File: src/rtl/imem_loader.sv
// Program loader: receives a little-endian word count and instruction words over a
// byte valid/ready stream and writes them into IMEM, holding the core while loading.
module imem_loader #(
  parameter int unsigned PC_WIDTH   = 32,
  parameter int unsigned INST_WIDTH = 32,
  parameter int unsigned IMEM_DEPTH = 1024,
  parameter int unsigned BASE_ADDR  = 0
) (
  input  logic                  clk,
  input  logic                  reset,
  input  logic                  start,
  input  logic                  in_valid,
  input  logic [7:0]            in_data,
  output logic                  in_ready,
  output logic                  wr_en,
  output logic [PC_WIDTH-1:0]   wr_addr,
  output logic [INST_WIDTH-1:0] wr_data,
  output logic                  busy,
  output logic                  cpu_hold,
  output logic                  done,
  output logic                  error
);

  localparam logic [31:0] MAX_WORDS = 32'((IMEM_DEPTH - BASE_ADDR) / 4);

  typedef enum logic [2:0] {IDLE, LEN, DATA, WRITE, DONE, ERR} state_t;

  state_t      state, state_next;
  logic [1:0]  byte_cnt;
  logic [31:0] word_idx;
  logic [31:0] len_reg;
  logic [23:0] shift;
  logic [31:0] len_full;
  logic        accept;
  logic        idle_like;

  assign accept    = in_valid && in_ready;
  assign idle_like = (state == IDLE) || (state == DONE) || (state == ERR);
  // Length bytes and instruction bytes share one shift register; the 4th byte completes the value.
  assign len_full  = {in_data, shift};

  always_ff @(posedge clk) begin
    if (reset) state <= IDLE;
    else       state <= state_next;
  end

  always_comb begin
    state_next = state;
    unique case (state)
      IDLE, DONE, ERR: if (start) state_next = LEN;
      LEN: begin
        if (accept && byte_cnt == 2'd3) begin
          if (len_full == '0)            state_next = DONE;
          else if (len_full > MAX_WORDS) state_next = ERR;
          else                           state_next = DATA;
        end
      end
      DATA:  if (accept && byte_cnt == 2'd3) state_next = WRITE;
      WRITE: state_next = (word_idx + 32'd1 == len_reg) ? DONE : DATA;
      default: state_next = IDLE;
    endcase
  end

  always_comb begin
    in_ready = 1'b0;
    wr_en    = 1'b0;
    busy     = 1'b0;
    done     = 1'b0;
    error    = 1'b0;
    unique case (state)
      LEN, DATA: begin in_ready = 1'b1; busy = 1'b1; end
      WRITE:     begin wr_en = 1'b1; busy = 1'b1; end
      DONE:      done  = 1'b1;
      ERR:       error = 1'b1;
      default:   ;
    endcase
    cpu_hold = busy;
  end

  always_ff @(posedge clk) begin
    if (reset) begin
      byte_cnt <= '0;
      word_idx <= '0;
      len_reg  <= '0;
      shift    <= '0;
      wr_addr  <= '0;
      wr_data  <= '0;
    end else if (start && idle_like) begin
      byte_cnt <= '0;
      word_idx <= '0;
      shift    <= '0;
    end else begin
      if (accept) begin
        byte_cnt <= byte_cnt + 2'd1;
        shift    <= {in_data, shift[23:8]};
        if (state == LEN && byte_cnt == 2'd3) len_reg <= len_full;
        if (state == DATA && byte_cnt == 2'd3) begin
          wr_data <= INST_WIDTH'({in_data, shift});
          wr_addr <= PC_WIDTH'(BASE_ADDR) + PC_WIDTH'({word_idx, 2'b00});
        end
      end
      if (state == WRITE) word_idx <= word_idx + 32'd1;
    end
  end

endmodule
File: config.mk
export PLATFORM = asap7
export DESIGN_NAME = imem_loader
export DESIGN_NICKNAME = d
export VERILOG_FILES = /design/src/rtl/imem_loader.sv
export SDC_FILE = /design/constraint.sdc
export NUM_CORES = 1
export LEC_CHECK = 0
export ABC_AREA = 1
export BUFFER_PORTS_ARGS = -buffer_cell BUFx2_ASAP7_75t_R
export CAP_MARGIN = 20
export CORE_MARGIN = 1
export CORE_UTILIZATION = 60
export CORNER = BC
export CTS_BUF_LIST = BUFx8_ASAP7_75t_R
export CTS_CLUSTER_SIZE = 40
export DETAILED_ROUTE_END_ITERATION = 10
export PLACE_DENSITY = 0.87
export SYNTH_ARGS = -nofsm -noshare
export SYNTH_HDL_FRONTEND = slang
export SYNTH_SLANG_ARGS = --single-unit
File: constraint.sdc
# times in ps, capacitances in fF
create_clock -name clk -period 600 [get_ports clk]
set_input_delay 90 -clock clk [delete_from_list [all_inputs] [get_ports clk]]
set_output_delay 90 -clock clk [all_outputs]
set_load 1 [all_outputs]
File: asap7_excerpts/config.mk
# From asap7/config.mk (excerpt)
# The design's config.mk overrides what is set with ?=.
export DONT_USE_CELLS          = *x1p*_ASAP7* *xp*_ASAP7*
export DONT_USE_CELLS          += SDF* ICG*
export IO_PLACER_H             ?= M4
export IO_PLACER_V             ?= M5
export MIN_ROUTING_LAYER       ?= M2
export MIN_CLK_ROUTING_LAYER   ?= M4
export MAX_ROUTING_LAYER       ?= M7
File: asap7_excerpts/tech.lef
# From asap7/lef/asap7_tech_1x_201209.lef (excerpt)
LAYER M1
  TYPE ROUTING ;
  DIRECTION VERTICAL ;
  PITCH 0.036 ;
  WIDTH 0.018 ;
END M1
LAYER M2
  TYPE ROUTING ;
  DIRECTION HORIZONTAL ;
  WIDTH 0.018 ;
  PITCH 0.045 0.036 ;
END M2
LAYER M3
  TYPE ROUTING ;
  DIRECTION VERTICAL ;
  PITCH 0.036 ;
  WIDTH 0.018 ;
END M3
LAYER M4
  TYPE ROUTING ;
  DIRECTION HORIZONTAL ;
  PITCH 0.048 ;
  WIDTH 0.024 ;
END M4
LAYER M5
  TYPE ROUTING ;
  DIRECTION VERTICAL ;
  PITCH 0.048 ;
  WIDTH 0.024 ;
END M5
LAYER M6
  TYPE ROUTING ;
  DIRECTION HORIZONTAL ;
  PITCH 0.064 ;
  WIDTH 0.032 ;
END M6
LAYER M7
  TYPE ROUTING ;
  DIRECTION VERTICAL ;
  PITCH 0.064 ;
  WIDTH 0.032 ;
  TYPE ROUTING ;
  DIRECTION VERTICAL ;
END M7
# From asap7/lef/asap7sc7p5t_28_R_1x_220121a.lef (excerpt)
SITE asap7sc7p5t
  CLASS CORE ;
  SIZE 0.054 BY 0.270 ;
END asap7sc7p5t
File: asap7_excerpts/setRC.tcl
# From asap7/setRC.tcl (excerpt)
# Resistance in kohm and capacitance in fF, per um of wire. Final timing uses extracted values instead.
set_layer_rc -layer M2 -resistance 4.62311E-02 -capacitance 1.84542E-01
set_layer_rc -layer M3 -resistance 3.63251E-02 -capacitance 1.53955E-01
set_layer_rc -layer M4 -resistance 2.03083E-02 -capacitance 1.89434E-01
set_layer_rc -layer M5 -resistance 1.93005E-02 -capacitance 1.71593E-01
set_layer_rc -layer M6 -resistance 1.18619E-02 -capacitance 1.76146E-01
set_layer_rc -layer M7 -resistance 1.25311E-02 -capacitance 1.47030E-01
set_wire_rc -signal -resistance 3.23151E-02 -capacitance 1.73323E-01
set_wire_rc -clock -resistance 5.13971E-02 -capacitance 1.44549E-01
File: asap7_excerpts/cells.lib
/* An excerpt, not the whole library; the values are those that the flow read. It holds, for a
   selection of cell families, the type with the most total area after synthesis. Some cells of the
   worst setup path after layout are included. Some of that path's arcs have their delay table, in
   full. Further tables are examples, with their first few index points only. Units and nominal
   conditions, the same in each file, are given once. Everything else is left out. */
/* asap7/lib/NLDM/asap7sc7p5t_INVBUF_RVT_FF_nldm_220122.lib.gz */
library (asap7sc7p5t_INVBUF_RVT_FF_nldm_211120) {
  delay_model : table_lookup;
  capacitive_load_unit (1,ff);
  leakage_power_unit : "1pW";
  time_unit : "1ps";
  voltage_unit : "1V";
  nom_temperature : 0;
  nom_voltage : 0.77;
  operating_conditions (PVT_0P77V_0C) {
    process : 1;
    temperature : 0;
    voltage : 0.77;
  }
  lu_table_template (delay_template_7x7_x1) {
    variable_1 : input_net_transition;
    variable_2 : total_output_net_capacitance;
  }
  cell (INVx2_ASAP7_75t_R) {
    area : 0.05832;
    pin (Y) {
      direction : output;
      function : "!A";
      timing () {
        related_pin : "A";
        timing_sense : negative_unate;
        timing_type : combinational;
        cell_rise (delay_template_7x7_x1) {
          index_1 ("5, 10, 20, 40, 80, 160, 320");
          index_2 ("1.44, 2.88, 5.76, 11.52, 23.04, 46.08, 92.16");
          values ( \
            "4.89116, 6.83512, 10.7036, 18.2808, 33.4802, 63.7118, 124.294", \
            "6.27745, 8.52927, 12.3304, 19.9639, 35.1223, 65.3697, 125.889", \
            "8.25895, 11.2629, 15.8389, 23.4689, 38.5453, 68.7406, 129.233", \
            "10.978, 14.9511, 21.1601, 30.3434, 45.7047, 75.9444, 136.188", \
            "14.7425, 20.1642, 28.4331, 40.8575, 59.4439, 89.9515, 150.031", \
            "20.3441, 27.3995, 38.5863, 55.3843, 80.322, 117.479, 178.268", \
            "28.7247, 38.2065, 52.6754, 75.2637, 109.333, 159.068, 234.122" \
          );
        }
      }
    }
    pin (A) {
      direction : input;
      capacitance : 1.32045;
    }
  }
}
/* asap7/lib/NLDM/asap7sc7p5t_OA_RVT_FF_nldm_211120.lib.gz */
library (asap7sc7p5t_OA_RVT_FF_nldm_211120) {
  cell (OA211x2_ASAP7_75t_R) {
    area : 0.11664;
    leakage_power () {
      value : 109.87;
    }
    pin (Y) {
      direction : output;
      function : "(A1 * B * C) + (A2 * B * C)";
    }
    pin (A1) {
      direction : input;
      capacitance : 0.541166;
    }
    pin (A2) {
      direction : input;
      capacitance : 0.570419;
    }
    pin (B) {
      direction : input;
      capacitance : 0.437017;
    }
    pin (C) {
      direction : input;
      capacitance : 0.447261;
    }
  }
}
/* asap7/lib/NLDM/asap7sc7p5t_SIMPLE_RVT_FF_nldm_211120.lib.gz */
library (asap7sc7p5t_SIMPLE_RVT_FF_nldm_250407) {
  lu_table_template (delay_template_7x7) {
    variable_1 : input_net_transition;
    variable_2 : total_output_net_capacitance;
  }
  cell (AND2x2_ASAP7_75t_R) {
    area : 0.08748;
    pin (Y) {
      direction : output;
      function : "(A * B)";
      timing () {
        related_pin : "B";
        timing_sense : positive_unate;
        timing_type : combinational;
        cell_rise (delay_template_7x7) {
          index_1 ("5, 10, 20, 40, 80, 160, 320");
          index_2 ("1.44, 2.88, 5.76, 11.52, 23.04, 46.08, 92.16");
          values ( \
            "14.5526, 17.064, 21.3821, 29.3052, 44.6323, 75.0805, 135.871", \
            "16.0074, 18.5079, 22.8394, 30.7643, 46.0984, 76.553, 137.348", \
            "18.674, 21.1732, 25.5252, 33.439, 48.7714, 79.2408, 140.036", \
            "22.2, 24.7497, 29.1523, 37.1895, 52.5519, 83.0027, 143.811", \
            "26.787, 29.3834, 33.8191, 41.8233, 57.2419, 87.7866, 148.593", \
            "32.2677, 35.0826, 39.6322, 47.6557, 62.9111, 93.4601, 154.605", \
            "38.3376, 41.5458, 46.4652, 54.6509, 69.957, 100.328, 161.188" \
          );
        }
      }
    }
    pin (A) {
      direction : input;
      capacitance : 0.565527;
    }
    pin (B) {
      direction : input;
      capacitance : 0.577011;
    }
  }
  cell (NAND2x1_ASAP7_75t_R) {
    area : 0.08748;
    cell_leakage_power : 73.0228;
    leakage_power () {
      value : 73.0228;
    }
    pin (Y) {
      direction : output;
      function : "(!A) + (!B)";
    }
    pin (A) {
      direction : input;
      capacitance : 1.07898;
    }
    pin (B) {
      direction : input;
      capacitance : 1.08055;
    }
  }
  cell (NAND3x1_ASAP7_75t_R) {
    area : 0.16038;
    pin (Y) {
      direction : output;
      function : "(!A) + (!B) + (!C)";
      timing () {
        related_pin : "B";
        timing_sense : negative_unate;
        timing_type : combinational;
        cell_rise (delay_template_7x7) {
          index_1 ("5, 10, 20, 40, 80, 160, 320");
          index_2 ("0.72, 1.44, 2.88, 5.76, 11.52, 23.04, 46.08");
          values ( \
            "9.29711, 11.3301, 15.2673, 22.9821, 38.251, 68.6799, 129.47", \
            "10.8462, 12.8956, 16.8746, 24.6439, 39.953, 70.4034, 131.218", \
            "13.9325, 16.2046, 20.2144, 28.0145, 43.3992, 73.892, 134.72", \
            "18.5257, 21.4435, 26.4983, 34.9429, 50.3349, 80.8865, 141.761", \
            "25.4199, 29.159, 35.8244, 46.7316, 64.3232, 94.9931, 155.924", \
            "36.1234, 40.9878, 49.5205, 63.8325, 86.8604, 122.878, 184.334", \
            "53.5015, 59.7318, 70.8707, 89.6296, 119.432, 167.035, 240.148" \
          );
        }
      }
    }
    pin (A) {
      direction : input;
      capacitance : 1.42068;
    }
    pin (B) {
      direction : input;
      capacitance : 1.38196;
    }
    pin (C) {
      direction : input;
      capacitance : 1.33341;
    }
  }
  cell (NOR2x1_ASAP7_75t_R) {
    area : 0.08748;
    cell_leakage_power : 45.8729;
    leakage_power () {
      value : 45.8729;
    }
    pin (Y) {
      direction : output;
      function : "(!A * !B)";
    }
    pin (A) {
      direction : input;
      capacitance : 1.08944;
    }
    pin (B) {
      direction : input;
      capacitance : 1.10419;
    }
  }
}
/* asap7/lib/NLDM/asap7sc7p5t_SEQ_RVT_FF_nldm_220123.lib */
library (asap7sc7p5t_SEQ_RVT_FF_nldm_220123) {
  power_lut_template (passive_power_template_7x1) {
    variable_1 : input_transition_time;
  }
  cell (DFFHQNx1_ASAP7_75t_R) {
    area : 0.2916;
    leakage_power () {
      value : 150.698;
    }
    pin (QN) {
      direction : output;
      function : "IQN";
    }
    pin (CLK) {
      direction : input;
      capacitance : 0.52201;
      internal_power () {
        when : "(!D * !QN)";
        fall_power (passive_power_template_7x1) {
          index_1 ("5, 10");
          values ( \
            "0.729938, 0.724046" \
          );
        }
      }
    }
    pin (D) {
      direction : input;
      capacitance : 0.62135;
    }
    ff (IQN,IQNN) {
      clocked_on : "CLK";
      next_state : "!D";
    }
  }
}
* Cells and area after synthesis, for the excerpt's cell types
Cells by type:
- DFFHQNx1 | count 155, area 45.198 sq um
- NAND2x1 | count 194, area 16.971 sq um
- OA211x2 | count 107, area 12.480 sq um
- NOR2x1 | count 90, area 7.873 sq um
- NAND3x1 | count 25, area 4.010 sq um
- AND2x2 | count 18, area 1.575 sq um
- INVx2 | count 2, area 0.117 sq um
- other types (24) | count 497, area 41.772 sq um
- total | count 1088, area 129.995 sq um

* Worst setup path after layout, arc by arc
With extracted wires. A load is pins plus wire; the timer also models wire resistance, so a delay can differ from the table's value at that load.
Launch: path type register to register, clock arrival at the launching flip-flop 47.9 ps
Arcs:
- DFFHQNx1 | arc CLK->QN, edges rise->rise, input wire delay 0.0 ps, slew at the input 14.2 ps, fanout 10, load capacitance 12.20 fF, cell delay 70.6 ps, output arrival 118.5 ps
- NOR2x2 | arc A->Y, edges rise->fall, input wire delay 3.1 ps, slew at the input 83.0 ps, fanout 9, load capacitance 13.32 fF, cell delay 41.8 ps, output arrival 163.4 ps
- NAND2x2 | arc A->Y, edges fall->rise, input wire delay 1.4 ps, slew at the input 54.2 ps, fanout 9, load capacitance 15.54 fF, cell delay 42.5 ps, output arrival 207.2 ps
- NOR2x2 | arc B->Y, edges rise->fall, input wire delay 1.7 ps, slew at the input 61.2 ps, fanout 4, load capacitance 6.18 fF, cell delay 23.8 ps, output arrival 232.6 ps
- NAND2x2 | arc A->Y, edges fall->rise, input wire delay 0.6 ps, slew at the input 29.9 ps, fanout 8, load capacitance 12.28 fF, cell delay 29.9 ps, output arrival 263.1 ps
- NOR2x1 | arc A->Y, edges rise->fall, input wire delay 3.0 ps, slew at the input 47.3 ps, fanout 2, load capacitance 2.78 fF, cell delay 22.6 ps, output arrival 288.7 ps
- INVx2 | arc A->Y, edges fall->rise, input wire delay 0.3 ps, slew at the input 26.3 ps, fanout 3, load capacitance 3.46 fF, cell delay 13.4 ps, output arrival 302.4 ps
- AND2x2 | arc B->Y, edges rise->rise, input wire delay 0.1 ps, slew at the input 16.8 ps, fanout 2, load capacitance 1.81 fF, cell delay 18.4 ps, output arrival 320.9 ps
- AOI21x1 | arc A2->Y, edges rise->fall, input wire delay 0.1 ps, slew at the input 10.0 ps, fanout 1, load capacitance 1.25 fF, cell delay 8.1 ps, output arrival 329.1 ps
- NAND2x1 | arc A->Y, edges fall->rise, input wire delay 0.1 ps, slew at the input 17.6 ps, fanout 1, load capacitance 1.31 fF, cell delay 13.4 ps, output arrival 342.6 ps
- NOR2x1 | arc A->Y, edges rise->fall, input wire delay 0.2 ps, slew at the input 14.9 ps, fanout 1, load capacitance 1.53 fF, cell delay 11.8 ps, output arrival 354.7 ps
- NAND3x1 | arc B->Y, edges fall->rise, input wire delay 0.2 ps, slew at the input 13.4 ps, fanout 1, load capacitance 1.38 fF, cell delay 13.8 ps, output arrival 368.7 ps
- OAI21x1 | arc A1->Y, edges rise->fall, input wire delay 0.2 ps, slew at the input 19.2 ps, fanout 1, load capacitance 1.96 fF, cell delay 10.5 ps, output arrival 379.3 ps
- AOI21x1 | arc A2->Y, edges fall->rise, input wire delay 0.5 ps, slew at the input 29.1 ps, fanout 1, load capacitance 0.85 fF, cell delay 12.2 ps, output arrival 392.0 ps
At the end point: arrival time 392.1 ps, data required time 638.3 ps, setup slack 246.2 ps

==> flow_summary_export.csv <==
group,metric,value,unit
route,wl,2450,um
route,dr.pass1.iters,4,
critical_path,cp_max_fo,10,
grt,grt-ovfl-total,0,
clock_network,clk_pin_slew_worst_paths,14,ps
critical_path,crit_required,638,ps
grt,grt_max_degree,95,
clock_network,postCtsHoldBufs,0,
sta,max_slew_margin,29.4,%
logic_synthesis,synth.cell_area,130,sq um
placed_design,portBuffers,79,
floorplan,die_y,16.7,um
route,dr_total_vias,8876,
floorplan,design.die.area,280,sq um
sta,slew_violations,0,
logic_synthesis,syn_inst,1088,
run_status,status,"complete, no violations",
logic_synthesis,yosysSeqAreaShare,34.8,%
logic_synthesis,yosysUniqueCellTypes,31,
sta,min_period,354,ps
run,cap_violations,0,
critical_path,start_kind,"flop",
floorplan,row_count,54,
clock_network,clock_path_buffers,2,
placed_design,place.gp.congestion,0.597,
final_layout,drive_gt1_share,29.3,%
clock_network,clk_latency,49,ps
floorplan,initial_core_util,60.7,%
final_layout,final_cell_count_no_fill,1252,
logic_synthesis,yosys-top-cells-area,"DFFHQNx1 35%, NAND2x1 13%, OA211x2 9.6%",
final_layout,fillCellCount,1131,
grt,grt_pass1_vias,8096,
clock_network,cts_buffers,17,
final_layout,antenna_cells,0,
sta,tightest_slew,226,ps
clock_network,tritoncts,"done",
logic_synthesis,syn_area_per_cell,0.119,sq um
pwr,finalPower,1.05,mW
route,antenna_left,0,
critical_path,crit_type,"flop to flop",
logic_synthesis,synth_top_flop_cell,"DFFHQNx1",
min_path,hold_path_class,"flop to flop",
logic_synthesis,async_flop_share,0,%
floorplan,die_x,16.7,um
clock_network,postCtsSetupRepairBufs,0,
pwr,peakVddDrop,2.60,mV
critical_path,worstPathArrival,392,ps
final_layout,syn_to_final_growth,7.67,%
clock_network,clock-sinks,155,
sta,max_clock_freq,2.83,GHz
logic_synthesis,synth_area_leader_cell,"DFFHQNx1",
floorplan,core_area,214,sq um
pwr,powerDensity,7510,nW/um^2
route,drtIter0Drc,280,
placed_design,place_ws,251,ps
grt,track_usage,10.6,%
pwr,p_leak,91.5,nW
sta,setup_viol,0,
clock_network,cts.repair.resized,0,
critical_path,crit_path_end_kind,"flop",
logic_synthesis,synth-seq-cells,155,
sta,hold_viol,0,
sta,finalWorstSetupSlack,246,ps
logic_synthesis,yosys.area.top_type_share,34.8,%
route,via_per_inst,7.09,
sta,finalCritPeriodShare,59.0,%
sta,fin_setup_tns,0,ps
final_layout,nets,1143,
final_layout,final_area,140,sq um
sta,skew,3.37,ps
grt,grt_pass1_wl,3910,um
logic_synthesis,ys_warn_count,1,
floorplan,pin_count,82,
sta,grt_setup_unrepaired,"false",
placed_design,dp.cells,1220,
clock_network,cts_root_buffer,"BUFx8",
route,wl_per_cell,1.95,um
clock_network,cts_max_level,4,
placed_design,hpwl,1760,um
placed_design,postPlaceCellArea,135,sq um
route,drt_drc_violations_left,0,
-- path summary, 6_finish.rpt --
kind / from / endpoint / slack [ps] / depth (start not counted)
hold / removal: byte_cnt[1]$_SDFFE_PP0P_ / byte_cnt[1]$_SDFFE_PP0P_ / 46 / 2
setup reg to reg: word_idx[0]$_SDFFE_PP0P_ / state[1]$_SDFFE_PP0P_ / 246 / 13
hold reg to reg: byte_cnt[1]$_SDFFE_PP0P_ / byte_cnt[1]$_SDFFE_PP0P_ / 46 / 2
setup / recovery: word_idx[0]$_SDFFE_PP0P_ / state[1]$_SDFFE_PP0P_ / 246 / 13
-- cells in the mapped netlist, types with 2 or more instances --
library cell,instances
AND2x2,18
AND3x1,9
AND4x1,6
AO21x1,34
AOI21x1,56
BUFx2,56
BUFx3,2
BUFx6f,2
DFFHQNx1,155
INVx1,179
INVx2,2
NAND2x1,194
NAND2x2,11
NAND3x1,25
NOR2x1,90
NOR2x2,7
NOR3x1,12
OA211x2,107
OA21x2,60
OAI21x1,41
OR4x1,2
XNOR2x2,4
XOR2x2,8
-- placed cells by master (no fill, tap or decap), drive strengths merged --
cell type and instances:
OR4 2, BUF 101, NAND2 205, CKINVDC 3
NOR2 97, AO22 1, DFFHQN 155, XNOR2 5
AO21 34, AOI21 56, INV 194, OA21 60
OA211 107, OAI21 41, TIELO 2, AND4 6
XOR2 8, NAND3 25, AND3 9, AND5 1
AOI22 1, AND2 18, NOR3 12, OR2 1
-- per-stage QoR --
stage / hold WS, ps / util, %
after floorplan: 44.1 / -
after detailed placement: 45.2 / 63.0
after global placement: 45.3 / 63.0
after global routing: 47.1 / 65.4
after CTS: 45.8 / 65.4
final: 45.9 / 65.4
-- worst max-delay path, cell delays in order (launching register included) --
cell      delay, ps
DFFHQNx1         71
NOR2x2           42
NAND2x2          42
NOR2x2           24
NAND2x2          30
NOR2x1           23
INVx2            13
AND2x2           18
AOI21x1           8
NAND2x1          13
NOR2x1           12
NAND3x1          14
OAI21x1          10
AOI21x1          12
-- layout make-up --
type | count | area [sq um] | share of cell area (%)
multi-input cells | 689 | 72.2 | 51.6
inverters | 182 | 8.03 | 5.74
well taps | 108 | 3.15 | 2.25
clock buffers | 17 | 2.97 | 2.13
clock inverters | 15 | 2.04 | 1.46
tie cells | 2 | 0.0875 | 0.0625
flip-flops and latches | 155 | 45.2 | 32.3
repair buffers | 84 | 6.31 | 4.51
-- layer usage --
layer	vias to the layer above	routed length (um)	global-route usage (%)
M1	3588	-	-
M2	4736	982	26.1
M3	501	1160	20.5
M4	51	256	2.81
M5	0	50	2.39
M6	0	0	0
M7	-	0	0
-- power by group --
group          internal [mW]  switching, mW
clock                  0.145          0.168
sequential             0.438         0.0289
combinational          0.113          0.157
-- cell families after synthesis --
group                  after synthesis  share of synthesized area, %
XOR/XNOR                            13                          1.62
buffers and inverters              243                          9.77
AND/OR/NAND/NOR                    376                          28.3
flip-flops                         155                          34.8
other                                1                        0.0336
AO/OA/AOI/OAI                      300                          25.5
Note: power is estimated with default switching activity, not from simulation.
